$ cat config.mk
export PLATFORM = ihp-sg13g2
export DESIGN_NAME = hrnode_param
export DESIGN_NICKNAME = d
export VERILOG_FILES = /design/src/rtl/hrnode_param_pkg.sv /design/src/rtl/hrnode_param_injq.sv /design/src/rtl/hrnode_param.sv
export SDC_FILE = /design/constraint.sdc
export NUM_CORES = 1
export LEC_CHECK = 0
export ABC_CLOCK_PERIOD_IN_PS = 1500
export BUFFER_PORTS_ARGS = -buffer_cell sg13g2_buf_2
export CORE_MARGIN = 24
export CORE_UTILIZATION = 32
export CTS_CLUSTER_DIAMETER = 100
export DETAILED_ROUTE_END_ITERATION = 6
export SYNTH_ARGS = -nofsm -noshare
export SYNTH_HDL_FRONTEND = slang
export SYNTH_SLANG_ARGS = --single-unit
$ cat constraint.sdc
create_clock -name clk -period 1.5 [get_ports clk]
set_clock_uncertainty 0.15 [all_clocks]
set_input_delay 0.15 -clock clk [delete_from_list [all_inputs] [get_ports clk]]
set_output_delay 0.15 -clock clk [all_outputs]
set_load 0.005 [all_outputs]
$ cat src/rtl/hrnode_param_pkg.sv
// Shared flit layout and helpers for the hierarchical-ring node.
// Optional feature macro used by the node: HRNODE_EJ_BP_EN.
package hrnode_param_pkg;

  localparam int unsigned control_w    = 144;
  localparam int unsigned HR_FLIT_W    = control_w;
  localparam int unsigned HR_VALID_BIT = 4;
  localparam int unsigned HR_DEST_LSB  = 0;
  localparam int unsigned HR_DEST_W    = 4;

  typedef logic [HR_DEST_W-1:0] hr_dest_t;

  function automatic hr_dest_t hr_dest(input logic [HR_VALID_BIT:0] lo);
    return lo[HR_DEST_LSB +: HR_DEST_W];
  endfunction

endpackage

$ cat src/rtl/hrnode_param_injq.sv
// Per-channel local injection FIFO (power-of-two depth, no bypass).
module hrnode_injq
  import hrnode_param_pkg::*;
#(
  parameter int unsigned W     = HR_FLIT_W,
  parameter int unsigned DEPTH = 4
) (
  input  logic         clk,
  input  logic         rst,
  input  logic         push_i,
  input  logic [W-1:0] data_i,
  input  logic         pop_i,
  output logic [W-1:0] head_o,
  output logic         full_o,
  output logic         empty_o
);

  localparam int unsigned PW = $clog2(DEPTH);
  localparam int unsigned CW = $clog2(DEPTH + 1);

  logic [W-1:0]  mem_q [DEPTH];
  logic [PW-1:0] wr_q, wr_d, rd_q, rd_d;
  logic [CW-1:0] cnt_q, cnt_d;
  logic          do_push, do_pop;

  assign full_o  = (cnt_q == CW'(DEPTH));
  assign empty_o = (cnt_q == '0);
  assign head_o  = mem_q[rd_q];
  assign do_push = push_i && !full_o;
  assign do_pop  = pop_i && !empty_o;

  always_comb begin
    wr_d  = wr_q;
    rd_d  = rd_q;
    cnt_d = cnt_q;
    if (do_push) wr_d = wr_q + PW'(1);
    if (do_pop)  rd_d = rd_q + PW'(1);
    case ({do_push, do_pop})
      2'b10:   cnt_d = cnt_q + CW'(1);
      2'b01:   cnt_d = cnt_q - CW'(1);
      default: cnt_d = cnt_q;
    endcase
  end

  always_ff @(posedge clk or negedge rst) begin
    if (!rst) begin
      wr_q  <= '0;
      rd_q  <= '0;
      cnt_q <= '0;
    end else begin
      wr_q  <= wr_d;
      rd_q  <= rd_d;
      cnt_q <= cnt_d;
    end
  end

  // Storage needs no reset: cleared pointers make stale entries unreachable.
  always_ff @(posedge clk) begin
    if (do_push) mem_q[wr_q] <= data_i;
  end

endmodule

$ cat src/rtl/hrnode_param.sv
// Parametrised hierarchical-ring node: per-channel eject / pass / inject.
// Optional ejection back-pressure (portl_rdy) via macro HRNODE_EJ_BP_EN.
module hrnode_param
  import hrnode_param_pkg::*;
#(
  parameter logic [HR_DEST_W-1:0] ADDR   = 4'b0010,
  parameter int unsigned          CH     = 2,
  parameter int unsigned          FLIT_W = HR_FLIT_W,
  parameter int unsigned          QDEPTH = 4
) (
  input  logic                 clk,
  input  logic                 rst,
  input  logic [CH*FLIT_W-1:0] port_i,
  input  logic [CH*FLIT_W-1:0] port_local_i,
  output logic [CH*FLIT_W-1:0] port_o,
  output logic [CH*FLIT_W-1:0] port_local_o,
  output logic [CH-1:0]        portl_ack
`ifdef HRNODE_EJ_BP_EN
  ,
  input  logic [CH-1:0]        portl_rdy
`endif
);

  logic [CH-1:0] sink_rdy;

`ifdef HRNODE_EJ_BP_EN
  assign sink_rdy = portl_rdy;
`else
  assign sink_rdy = '1;
`endif

  for (genvar c = 0; c < CH; c++) begin : g_ch
    logic [FLIT_W-1:0] ring, loc, head;
    logic [FLIT_W-1:0] out_d, out_q, ej_d, ej_q;
    logic              hit, pass, pop, push, full, empty;

    assign ring = port_i[c*FLIT_W +: FLIT_W];
    assign loc  = port_local_i[c*FLIT_W +: FLIT_W];

    // Ack is held low during reset even though the FIFO already reads not-full.
    assign push         = loc[HR_VALID_BIT] && !full && rst;
    assign portl_ack[c] = push;

    always_comb begin
      hit   = ring[HR_VALID_BIT] && (hr_dest(ring[HR_VALID_BIT:0]) == ADDR) && sink_rdy[c];
      pass  = ring[HR_VALID_BIT] && !hit;
      pop   = !pass && !empty;
      ej_d  = hit ? ring : '0;
      out_d = '0;
      if (pass)     out_d = ring;
      else if (pop) out_d = head;
    end

    hrnode_injq #(
      .W     (FLIT_W),
      .DEPTH (QDEPTH)
    ) u_injq (
      .clk     (clk),
      .rst     (rst),
      .push_i  (push),
      .data_i  (loc),
      .pop_i   (pop),
      .head_o  (head),
      .full_o  (full),
      .empty_o (empty)
    );

    always_ff @(posedge clk or negedge rst) begin
      if (!rst) begin
        out_q <= '0;
        ej_q  <= '0;
      end else begin
        out_q <= out_d;
        ej_q  <= ej_d;
      end
    end

    assign port_o[c*FLIT_W +: FLIT_W]       = out_q;
    assign port_local_o[c*FLIT_W +: FLIT_W] = ej_q;
  end

endmodule

==> flow_results.org, run 1 <==
** Run status
- The run finished, with violations left.
- Failing checks :: fanout limit, setup timing

** Die
- Measured along the x axis, the die boundary spans 694 um.
- The die is 694 um tall.
- For this configuration, the core starts out at a cell density of 0.322.
- Pin placement for this block handled 1,156 I/O pins.
- Area inside the core boundary :: 415,000 um^2
- Die Area :: 482,000 um^2
- Number of rows created at floorplan :: 170
- The design received a total of 0 well taps at floorplan.

** Power
- Power density over cell area :: 942 nW/um^2
- Worst IR Drop VDD :: 16.5 mV
- Share of power burned in the clock network :: 0.234
- The share of total power dissipated in combinational logic is 0.230.
- Of the total power, the share spent switching nets is 0.199.
- For this design the static power due to leakage is 16,300 nW.
- Share of total power in sequential cells :: 0.536
- Net switching power :: 34.7 mW
- Internal power comes to 139 mW.

** Place
- Worst setup slack after placement :: -0.317 ns
- Placer congestion estimate :: 0.573
- Port buffering added 1,149 buffers.
- The HPWL after detailed placement is 238 mm.
- After detailed placement, the total cell area comes to 155,000 um^2.
- After detailed placement, the design holds a cell count of 7,135.

** Clock tree
- Clock-pin slew was measured on the worst setup and hold paths at 0.03 ns.
- The clock tree synthesis step divided the H-tree into 5 levels.
- TritonCTS built the clock tree.
- In this run the deepest clock path goes through 4 buffers.
- Clock buffers created by TritonCTS :: 269
- Clock tree root driver cell :: buf_16
- At the later pin of the worst-skew pair, clock insertion delay measures 0.45 ns.
- Clock tree synthesis found a total of 1,734 sinks.

** Detailed routing
- The final layout contains routed wiring with a total length of 325 mm.
- Number of nets with antenna violations after routing :: 0
- Detailed routing placed a total of 9.32 mm of wire on Metal4.
- Iteration count of the initial detailed-routing pass :: 5
- Routed wirelength normalized by instance count :: 38.6 um
- Detailed router's first-iteration violation count :: 3,034
- Metal2 WL :: 182 mm
- DRC violation count after routing :: 0
- For this block, the via count after detailed routing is 48,900.
- After detailed routing, the number of vias per cell comes to 5.79.
- Wire length on Metal3 :: 134 mm

** STA
- The max-fanout violation count came to 1.
- Least-Margin Pin Slew :: 0.308 ns
- Normalized max-slew margin :: 0.877
- Of the available clock period, the critical path in the final layout requires 1.08.
- Unrepaired setup endpoints after global routing :: yes
- In the post-route analysis, the smallest setup slack over all paths is -0.115 ns.
- For the finished layout, the period the worst path requires is 1.61 ns.
- The hold violation count in the final report is 0.
- Timing would allow up to 0.619 GHz.
- WHS :: 0.120 ns
- Total count of max-transition violations in the final report :: 0
- Setup violations remaining at the end of the flow were counted as 478.

** Cells and area
- Measured on the finished design, the core utilization comes to 0.445.
- Total Nets Final :: 8,995
- Growth of design area from synthesis to finish :: 38.1%
- Share of final-layout standard cells stronger than drive strength 1 :: 0.224
- Final std cell area, no fill :: 185,000 um^2
- After the flow finishes, the layout carries non-filler instances totaling 8,436.

** Logic synthesis
- Avg Inst Size Synth :: 30.1 um^2
- Proportion of netlist area held by the largest area contributor :: 0.635
- Leading register cell type out of synthesis :: dfrbpq_1
- Cell taking the most area after synthesis :: dfrbpq_1
- Most repeated cell in the gate-level netlist after synthesis :: dfrbpq_1
- Synthesis produced 4,447 cells.
- Most numerous cell types in the synthesized netlist :: dfrbpq_1 (1,734), mux2_1 (1,150), and2_1 (564)
- In this run, synthesis produced a sequential element count of 1,734.
- For this run, the number of Yosys warnings is 1.
- Seq/Total Area, Yosys :: 0.635
- Summing every instance area after synthesis gives 134,000 um^2.
- The synthesized netlist contains 32 unique library cells.
- By area the synthesized netlist is led by dfrbpq_1 (64%), mux2_1 (16%), mux4_1 (8.3%).

** Setup path
- At the worst endpoint, the required time is 1.68 ns.
- At the worst endpoint, the arrival time is 1.79 ns.
- Critical path type :: input pin to register
- Endpoint class of the critical path :: register
- Max Fanout on Critical Path :: 8
- On the critical path, the stage with the largest delay is an instance of dlygate4sd3_1.
- Walking the worst path, the cells encountered are dlygate4sd3_1 > buf_2 > inv_1 > a21oi_2 > dlygate4sd3_1 > buf_4 > buf_8 > buf_2 > and2_1 > a21o_1.
- STA classifies the critical path startpoint as an input pin.
- In this design, the stage delay of the slowest critical-path cell is 0.40 ns.

** Global routing
- The total overflow left after global routing is 0.
- First-pass GRT wire length :: 461 mm
- Via count of the first global-routing pass :: 53,000
- Global routing usage summed across all routing layers :: 0.0831
- Antenna violations before repair :: 10
- Largest net degree at the start of global routing :: 17

** Worst hold path
- The worst hold path belongs to the class input pin to asynchronous set/reset pin.

** Flow run
- Number of max-cap violations :: 0
## registers in the layout (all words and copies together), names as in the netlist
| signal | count |
|---|---|
| g_ch.ej_q | 280 |
| g_ch.out_q | 288 |
| g_ch.u_injq.cnt_q | 6 |
| g_ch.u_injq.mem_q | 1152 |
| g_ch.u_injq.rd_q | 4 |
| g_ch.u_injq.wr_q | 4 |
## placed cells by master, fill, tap and decap left out, drive strengths merged, types with 6 or more instances in the layout
master,count
a21o,288
a21oi,6
and2,564
antennanp,6
buf,2150
dfrbpq,1734
dlygate4sd3,1001
inv,21
mux2,1150
mux4,290
nand2,10
nand2b,6
nand3,8
nor2,8
nor3,8
o21ai,6
tiehi,1152
tielo,6
xnor2,6
## power groups by stage
stage	Sequential [mW]	Combinational (mW)	Clock, mW
global route	94.6	42.6	42.7
floorplan	91.4	26.9	0
detailed placement	93.8	38.1	0
global placement	93.2	37.8	0
CTS	93.3	40.1	40.9
finish	93.3	39.9	40.7
## through the flow
step           total power, mW  TNS (ns)
2_1_floorplan              118         0
3_3_place_gp               131    -76.70
3_5_place_dp               132    -81.10
4_1_cts                    174    -0.321
5_1_grt                    180     -1.24
6_report                   174    -17.10
## worst max-delay path, delay by kind of cell
kind,cells,cell delay (ns)
compound gates,2,0.17
buf+inv,7,1.34
simple gates,1,0.13
## routing by layer
metal,up-vias,share of wire,global-route usage
Metal1,24400,-,-
Metal2,23400,0.56,0.210
Metal3,980,0.41,0.127
Metal4,13,0.029,0.00317
Metal5,-,0.00033,0
## area by class of cell
| type | instances | area (um^2) |
|---|---|---|
| Clock buffer | 275 | 12500 |
| Tie cell | 1158 | 8400 |
| Inverter | 12 | 90.7 |
| Antenna cell | 6 | 32.7 |
| Clock inverter | 9 | 65.3 |
| Sequential cell | 1734 | 85000 |
| Multi-Input combinational cell | 2366 | 41500 |
| Fill cell | 22200 | 231000 |
| Timing Repair Buffer | 2876 | 37100 |
## path summary, 6_finish.rpt
kind                       cells after the start  slack [ns]                        from                           to
min in group clk                               1        0.13  g_ch[0].u_injq.mem_q[1][4]   g_ch[0].u_injq.mem_q[1][4]
setup reg to reg                               8        0.04     g_ch[0].u_injq.cnt_q[1]  g_ch[0].u_injq.mem_q[0][74]
setup / recovery                              10       -0.11                 port_i[148]           g_ch[1].out_q[111]
max in group asynchronous                      9        0.01                         rst            g_ch[1].out_q[10]
hold / removal                                 3        0.12                         rst       g_ch[0].u_injq.rd_q[0]
hold reg to reg                                1        0.13  g_ch[0].u_injq.mem_q[1][4]   g_ch[0].u_injq.mem_q[1][4]
## timing repair
action,CTS,global route
hold buffers,961,42
setup endpoints to repair,48,107
gates resized for setup,11,32
hold endpoints to repair,1727,76
setup buffers,2,9
pin swaps,2,5
## cells by family (layout without fill, tap and decap cells)
logic type | after synthesis | in the layout | share of synthesized area
buffers and inverters | 345 | 3172 | 0.0548
multiplexers | 1440 | 1440 | 0.239
other | 2 | 1164 | 0.000109
flip-flops | 1734 | 1734 | 0.635
AND/OR/NAND/NOR | 614 | 614 | 0.0417
AO/OA/AOI/OAI | 304 | 304 | 0.0285
XOR/XNOR | 8 | 8 | 0.000868
(Power assumes the default switching activity.)
==> inputs of run 2 (changes only) <==
--- a/config.mk
+++ b/config.mk
@@ -9,6 +9,7 @@
 export BUFFER_PORTS_ARGS = -buffer_cell sg13g2_buf_2
 export CORE_MARGIN = 24
 export CORE_UTILIZATION = 32
+export CTS_BUF_LIST = sg13g2_buf_16
 export CTS_CLUSTER_DIAMETER = 100
 export DETAILED_ROUTE_END_ITERATION = 6
 export SYNTH_ARGS = -nofsm -noshare
==> run 2 against run 1 <==
Against the previous run: the run still ends with fanout limit, setup timing unresolved; sequential share of layout area barely moved; routed wire length about the same; flip-flop and latch count unchanged; first-iteration DRC count up 1.5%; design area barely moved; power is essentially flat; non-clock buffer count stayed put.
==> flow_results.org, run 2 (synthesis gave the netlist of run 1 again) <==
** Cells and area
- Ranked by flip-flop count, first place goes to g_ch.u_injq.mem_q.
- Total Nets Final :: 8,995 (unchanged)
- The number of flip-flops under the largest register name is 1,152 (unchanged).
- Fillcell total :: 22,200 (+0.014%)
- Most frequent standard cell in the layout excluding fill and tap cells :: dfrbpq_1
- Growth of design area from synthesis to finish :: 38.1% (about the same)
- The final standard cell area without fillers came to 185,000 um^2 (about the same).
- Most used cells in the layout excluding fill and tap cells :: dfrbpq_1 (1,730), buf_2 (1,260), tiehi (1,152), mux2_1 (1,150), dlygate4sd3_1 (1,001)
- The fraction of final layout cells sized beyond drive strength 1 is 0.224 (unchanged).
- The count of placed standard cells in the final layout, fillers left out was 8,436 (unchanged).
- Largest registers :: g_ch.u_injq.mem_q x1152, g_ch.out_q x288, g_ch.ej_q x280

** Power
- The total power divided by cell area is 942 nW/um^2 (about the same).
- The switching power came to 34.7 mW (about the same).
- The share of total power consumed by net switching is 0.199 (about the same).
- Share of power burned in the clock network :: 0.234 (about the same)
- The internal power of the cells was 139 mW (about the same).
- Portion of total power attributed to combinational logic :: 0.230 (about the same)
- Static leakage :: 16,300 nW (unchanged)
- Worst IR Drop VDD :: 16.6 mV (+0.21%)
- Share of total power in sequential cells :: 0.537 (about the same)
- The sum of internal, switching and leakage power is 174 mW (about the same).

** Setup path
- The total buffers and inverters traversed by the critical path is 7 (unchanged).
- Cell depth of the worst flop-to-flop path :: 7 (-1)
- STA classifies the critical path endpoint as a register.
- Worst endpoint required time :: 1.68 ns (about the same)
- Max Fanout on Critical Path :: 8 (unchanged)
- Critical path depth in cells :: 10 (unchanged)
- Largest stage delay, worst path :: 0.40 ns (about the same)
- Slack of the worst reg-to-reg path :: 0.04 ns (about the same)
- Traced cell by cell, the critical path runs through dlygate4sd3_1 > buf_2 > inv_1 > a21oi_2 > dlygate4sd3_1 > buf_4 > buf_8 > buf_2 > and2_1 > a21o_1.
- The data arrival time of the critical path is 1.79 ns (about the same).
- Slowest-stage cell, CP :: dlygate4sd3_1
- Among cell families on the critical path, the largest total delay comes from buffers and inverters.
- Category of the worst setup path launch point :: input pin
- Critical path type :: input pin to register
- The worst register-to-register path ends at g_ch[0].u_injq.mem_q[0][71].
- Startpoint of the lowest-slack register-to-register path :: g_ch[0].u_injq.cnt_q[2]

** Die
- The number of core rows was 170 (unchanged).
- Die Area :: 482,000 um^2 (unchanged)
- The effective utilization at floorplan is 0.322 (unchanged).
- The die outline height was 694 um (unchanged).
- Die width :: 694 um (unchanged)
- The number of top-level design ports was 1,156 (unchanged).
- Tapcells :: 0 (unchanged)
- The area of the core came to 415,000 um^2 (unchanged).

** Clock tree
- The number of buffers created by CTS is 269 (unchanged).
- The clock latency reported for the late side of the worst-skew pair was 0.45 ns (about the same).
- TritonCTS built the clock tree.
- The clock sink count came to 1,734 (unchanged).
- Clock transition at the registers of the reported paths :: 0.03 ns (about the same)
- Clk buf depth :: 4 (unchanged)
- H-tree Lvls :: 5 (unchanged)
- The cell sitting at the root of the clock tree is a buf_16.

** Global routing
- Via count of the first global-routing pass :: 53,000 (+0.0057%)
- Total global routing overflow :: 0 (unchanged)
- Antenna violations before repair :: 10 (unchanged)
- First-pass GRT wire length :: 461 mm (about the same)
- The pin count of the biggest net entering global routing is 17 (unchanged).
- Global routing usage summed across all routing layers :: 0.0831 (about the same)

** STA
- Share of the clock period used by the worst path :: 1.08 (about the same)
- The transition at the pin with the smallest max-transition slack is 0.308 ns (-0.0000226 ns).
- Final critical path time including I/O delays and setup :: 1.61 ns (-0.000254 ns)
- Unrepaired setup endpoints after global routing :: yes
- Normalized max-slew margin :: 0.877 (about the same)
- The hold violation count in the final report was 0 (unchanged).
- Max-fanout violation count :: 1 (unchanged)
- Final setup violation count :: 482 (+0.84%)
- Maximum operating frequency :: 0.619 GHz (about the same)
- The count of pins over their slew limit was 0 (unchanged).
- Final critical-path setup slack :: -0.115 ns (+0.000254 ns)

** Detailed routing
- The average wire per cell in the routed design was 38.6 um (about the same).
- The residual antenna-violating net count after detailed routing came to 0 (unchanged).
- The overall via count from detail_route came to 48,900 (+0.014%).
- The Metal4 wire length is 9.88 mm (+5.9%).
- DRC violation count after routing :: 0 (unchanged)
- Vias per std cell :: 5.79 (about the same)
- Iteration count of the initial detailed-routing pass :: 5 (unchanged)
- Wire length on Metal3 :: 134 mm (about the same)
- The number of DRC markers in iteration 0 came to 3,078 (+1.5%).
- The aggregate routed wire length is 325 mm (about the same).
- Metal2 WL :: 181 mm (-0.32%)

** Flow run
- Number of max-cap violations :: 0 (unchanged)

** Place
- The worst slack after detailed placement is -0.317 ns (unchanged).
- The number of placed instances with taps included was 7,135 (unchanged).
- The estimated wirelength of the detail-placed design was 238 mm (unchanged).
- The routability-driven placement congestion ratio came to 0.573 (unchanged).
- Total placed instance area :: 155,000 um^2 (unchanged)
- Port-buffer cells :: 1,149 (unchanged)

** Run status
- The flow ran to the end, but the final reports show violations.
- Failing checks :: fanout limit, setup timing

** Worst hold path
- Hold Crit Class :: input pin to asynchronous set/reset pin
-- run 2: changes by cell type in the layout (fill, tap and decap cells not counted) --
cell	delta
buf_8	-1
inv_4	+1
-- run 2: how the worst max path moves through the flow --
stage                              endpoint                     from
3_5_place_dp   g_ch[0].u_injq.mem_q[3][140]                      rst
2_1_floorplan   g_ch[1].u_injq.mem_q[3][24]  g_ch[1].u_injq.cnt_q[0]
6_report                 g_ch[1].out_q[111]              port_i[148]
4_1_cts                        portl_ack[0]  g_ch[0].u_injq.cnt_q[0]
3_3_place_gp   g_ch[0].u_injq.mem_q[0][106]                      rst
5_1_grt                        portl_ack[0]  g_ch[0].u_injq.cnt_q[1]
-- run 2: metrics by stage --
stage / util / TNS, ns / hold slack, ns
floorplan: - / 0 / 0.0865
global placement: 0.374 / -76.70 / 0.130
detailed placement: 0.374 / -81.10 / 0.133
CTS: 0.442 / -0.321 / 0.0000239
global route: 0.445 / -1.23 / -0.0200
finish: 0.445 / -17.26 / 0.117
-- run 2: what timing repair did --
item                       4_1_cts  5_1_grt
hold endpoints to repair      1727       76
hold buffers                   961       42
resized for setup               11       32
pin swaps                        2        5
setup endpoints to repair       48      107
setup buffers                    2        9
-- run 2: power groups by stage --
stage,Clock [mW],Combinational (mW),Sequential [mW]
after floorplan,0,26.9,91.4
after global placement,0,37.8,93.2
after detailed placement,0,38.1,93.8
after CTS,40.8,40.1,93.3
after global routing,42.6,42.6,94.6
final,40.7,39.9,93.3
-- run 2: cell type report --
type | count | area (um^2) | share of cell area
antenna | 6 | 32.7 | 0.000177
clock buffer | 274 | 12400 | 0.0673
clock inverter | 10 | 76.2 | 0.000413
inverter | 12 | 90.7 | 0.000491
multi-input combinational | 2366 | 41500 | 0.225
sequential | 1734 | 85000 | 0.460
tie | 1158 | 8400 | 0.0455
timing repair buffer | 2876 | 37100 | 0.201
-- run 2: worst min-delay path: cells and delay by family --
kind                   cells  cell delay, ns
buffers and inverters      3            0.39
-- run 2: routing by layer --
metal,global-route usage,part of all wire
Metal2,0.210,0.56
Metal3,0.127,0.41
Metal4,0.00317,0.030
Metal5,0,0.00024
==> inputs of run 3 (changes only) <==
--- a/config.mk
+++ b/config.mk
@@ -7,11 +7,14 @@
 export LEC_CHECK = 0
 export ABC_CLOCK_PERIOD_IN_PS = 1500
 export BUFFER_PORTS_ARGS = -buffer_cell sg13g2_buf_2
+export CELL_PAD_IN_SITES_DETAIL_PLACEMENT = 0
+export CELL_PAD_IN_SITES_GLOBAL_PLACEMENT = 2
 export CORE_MARGIN = 24
 export CORE_UTILIZATION = 32
 export CTS_BUF_LIST = sg13g2_buf_16
 export CTS_CLUSTER_DIAMETER = 100
 export DETAILED_ROUTE_END_ITERATION = 6
+export PLACE_DENSITY_LB_ADDON = 0.1
 export SYNTH_ARGS = -nofsm -noshare
 export SYNTH_HDL_FRONTEND = slang
 export SYNTH_SLANG_ARGS = --single-unit
==> run 3 against run 2 <==
Against the previous run: the flow still finishes with violations (fanout limit, setup timing); register-to-register slack better by 0.02 ns; setup slack worse by 0.019 ns; clock power hardly changed; flip-flop and latch count stayed put; highest routed layer unchanged.
==> flow_results.org, run 3 (synthesis gave the netlist of run 1 again) <==
** Run status
- Run status :: complete, but fails checks
- The final reports fail on fanout limit, setup timing.

** Die
- Area inside the core boundary :: 415,000 um^2 (unchanged)
- The width of the chip was 694 um (unchanged).
- The number of top-level design ports came to 1,156 (unchanged).
- DIE HEIGHT :: 694 um (unchanged)
- The effective utilization at floorplan came to 0.322 (unchanged).
- The number of core rows was 170 (unchanged).
- The tapcell count came to 0 (unchanged).
- Die Area :: 482,000 um^2 (unchanged)

** STA
- Final critical path time including I/O delays and setup :: 1.63 ns (+0.0186 ns)
- Final critical-path setup slack :: -0.133 ns (-0.0186 ns)
- The hold violation count in the final report came to 0 (unchanged).
- The relative slew slack came to 0.869 (-0.00782).
- The max-fanout violation count is 1 (unchanged).
- Setup repair after global routing could not meet its margin everywhere.
- The post-route setup TNS is -10.36 ns (+6.90 ns).
- The transition at the pin with the smallest max-transition slack came to 0.328 ns (+0.0196 ns).
- The period utilization was 1.09 (+0.0124).
- The upper clock frequency limit came to 0.612 GHz (-1.1%).
- Total count of max-transition violations in the final report :: 0 (unchanged)
- Final setup violation count :: 171 (-65%)

** Setup path
- In this run the worst setup path begins at port_i[146].
- Endpoint class of the critical path :: register
- Number of buffer and inverter stages on the critical path :: 7 (unchanged)
- Worst Path Arrival :: 1.82 ns (+0.03 ns)
- The worst setup path is launched from an input pin.
- The largest individual stage delay along the critical path comes from the cell dlygate4sd3_1.
- Slack of the worst reg-to-reg path :: 0.06 ns (+0.02 ns)
- The critical-path maximum fanout came to 7 (-1).
- Ordered cell list for the critical path :: buf_2 > or3_1 > dlygate4sd3_1 > buf_1 > nor3_2 > buf_8 > buf_4 > buf_2 > and2_1 > dlygate4sd3_1
- The endpoint identified for the worst register-to-register timing path is g_ch[0].u_injq.mem_q[0][3].
- Worst endpoint required time :: 1.69 ns (about the same)
- The logic depth of the worst setup path including buffers was 10 (unchanged).
- Crit-path leading delay family :: buffers and inverters
- Startpoint of the lowest-slack register-to-register path :: g_ch[0].u_injq.cnt_q[1]
- The depth of the most critical reg-to-reg path was 8 (+1).
- Critical path type :: input pin to register
- Following the worst setup path forward leads to its endpoint at g_ch[1].ej_q[12].
- Largest stage delay, worst path :: 0.40 ns (about the same)

** Power
- Static leakage :: 15,900 nW (-2.2%)
- Worst IR Drop VDD :: 22.3 mV (+35%)
- Power density over cell area :: 925 nW/um^2 (-1.8%)

** Detailed routing
- The overall via count from detail_route was 46,000 (-6.0%).
- The residual antenna-violating net count after detailed routing was 0 (unchanged).
- The number of detailed-routing iterations run before antenna repair is 4 (-1).
- The Metal4 wire length came to 1.11 mm (-89%).
- Vias per std cell :: 5.33 (-8.0%)
- Top metal layer carrying routed signals :: Metal5
- The Metal3 routed wirelength came to 159 mm (+18%).
- The aggregate routed wire length is 319 mm (-1.8%).
- The post-detailed-route DRC marker count was 0 (unchanged).
- Routed wirelength normalized by instance count :: 37.0 um (-4.0%)
- The wire length the detailed router placed on Metal2 was 159 mm (-12%).
- The number of DRC markers in iteration 0 is 1,608 (-48%).

** Cells and area
- Most frequent standard cell in the layout excluding fill and tap cells :: dfrbpq_1
- Relative to the synthesized area, the layout overhead comes to 41.0%.
- Multi-input gate area in the final layout :: 41,500 um^2 (about the same)
- The final net count is 9,190 (+2.2%).
- In the final layout, the registers with the most flip-flops are g_ch.u_injq.mem_q x1152, g_ch.out_q x288, g_ch.ej_q x280.
- Largest register FFs :: 1,152 (unchanged)
- Fillcell total :: 23,000 (+3.6%)
- The fraction of final layout cells sized beyond drive strength 1 came to 0.226 (+0.00195).
- Leaving out fill and tap cells, the most frequent cells in the layout are dfrbpq_1 (1,733), buf_2 (1,313), dlygate4sd3_1 (1,195), tiehi (1,152), mux2_1 (1,150).
- Storage element area :: 84,900 um^2 (about the same)
- Top reg by flops :: g_ch.u_injq.mem_q

** Global routing
- The total global routing track utilization was 0.0832 (+0.000161).
- First-pass GRT wire length :: 455 mm (-1.2%)
- The leftover overflow at the end of global routing came to 0 (unchanged).
- The number of global-route vias before repair came to 53,500 (+0.93%).
- Antenna violations before repair :: 10 (unchanged)
- The pin count of the biggest net entering global routing is 17 (unchanged).

** Clock tree
- The clock tree buffer depth was 4 (unchanged).
- TritonCTS built the clock tree.
- Insertion delay to the later sink of the worst-skew pair :: 0.47 ns (+0.02 ns)
- H-tree Lvls :: 5 (unchanged)
- The clock sink count is 1,734 (unchanged).
- Clock buffers created by TritonCTS :: 269 (unchanged)
- Clock transition at the registers of the reported paths :: 0.03 ns (about the same)
- Clock tree root driver cell :: buf_16

** Place
- The routability-driven placement congestion ratio was 0.579 (+0.99%).
- The count of port buffers added during placement is 1,149 (unchanged).
- The estimated wirelength of the detail-placed design came to 245 mm (+2.9%).
- Worst setup slack after placement :: -0.424 ns (-0.108 ns)

** Worst hold path
- Hold Crit Class :: input pin to register

** Flow run
- The total of max-cap violations came to 0 (unchanged).
run 3: cell types whose count changed in the layout (fill, tap and decap cells not counted), sizes merged:
cell,change
buf,+2
dlygate4sd3,+194
antennanp,-5
inv,-3
run 3: worst min path at each step:
stage	cells after the start	slack, ns	from	end
after floorplan	1	0.09	port_i[100]	g_ch[0].ej_q[100]
after global placement	1	0.13	g_ch[0].u_injq.mem_q[1][4]	g_ch[0].u_injq.mem_q[1][4]
after detailed placement	1	0.13	g_ch[0].u_injq.mem_q[1][4]	g_ch[0].u_injq.mem_q[1][4]
after CTS	2	-0.43	port_local_i[171]	g_ch[1].u_injq.mem_q[1][27]
after global routing	3	0.01	port_local_i[163]	g_ch[1].u_injq.mem_q[1][19]
final	6	0.11	rst	g_ch[1].u_injq.cnt_q[2]
run 3: metal layers:
layer / vias to the layer above / GRT usage
Metal5: - / 0
Metal4: 10 / 0
Metal3: 187 / 0.152
Metal2: 20900 / 0.183
Metal1: 24800 / -
run 3: power by group:
part | internal, mW | total [mW] | switching [mW]
sequential | 87.4 | 93.0 | 5.60
combinational | 25.7 | 40.6 | 14.9
clock | 26.7 | 40.9 | 14.2
total | 140 | 174 | 34.7
run 3: layout make-up:
class	count	share of cell area
multi-input combinational	2366	0.220
sequential	1734	0.451
clock buffer	275	0.0662
timing repair buffer	3071	0.218
clock inverter	7	0.000289
tie	1158	0.0446
inverter	12	0.000481
antenna	1	0.0000289
run 3: worst register-to-register path, stage delays in order (launching register included):
cell and delay, ns:
dfrbpq_1 0.19, nor2_2 0.04, a21o_2 0.17, buf_8 0.09, nor3_2 0.13, buf_8 0.15
buf_16 0.11, buf_2 0.12, mux2_1 0.17
run 3: repair_timing:
action | CTS | global route
endpoints found under the hold margin | 1733 | 4
hold buffers | 1196 | 1
pin swaps | 2 | 3
setup endpoints to repair | 14 | 340
resized for setup | 12 | 31
setup buffers | 2 | 7
run 3: per-stage QoR:
step	cells	utilization	hold WS [ns]	total power [mW]	cell area, um^2
floorplan	5603	-	0.0865	118	142000
global placement	7136	0.376	0.126	133	156000
detailed placement	7140	0.376	0.128	133	156000
CTS	8617	0.453	-0.431	176	188000
global route	8624	0.454	0.00963	182	189000
finish	8624	0.454	0.106	174	189000
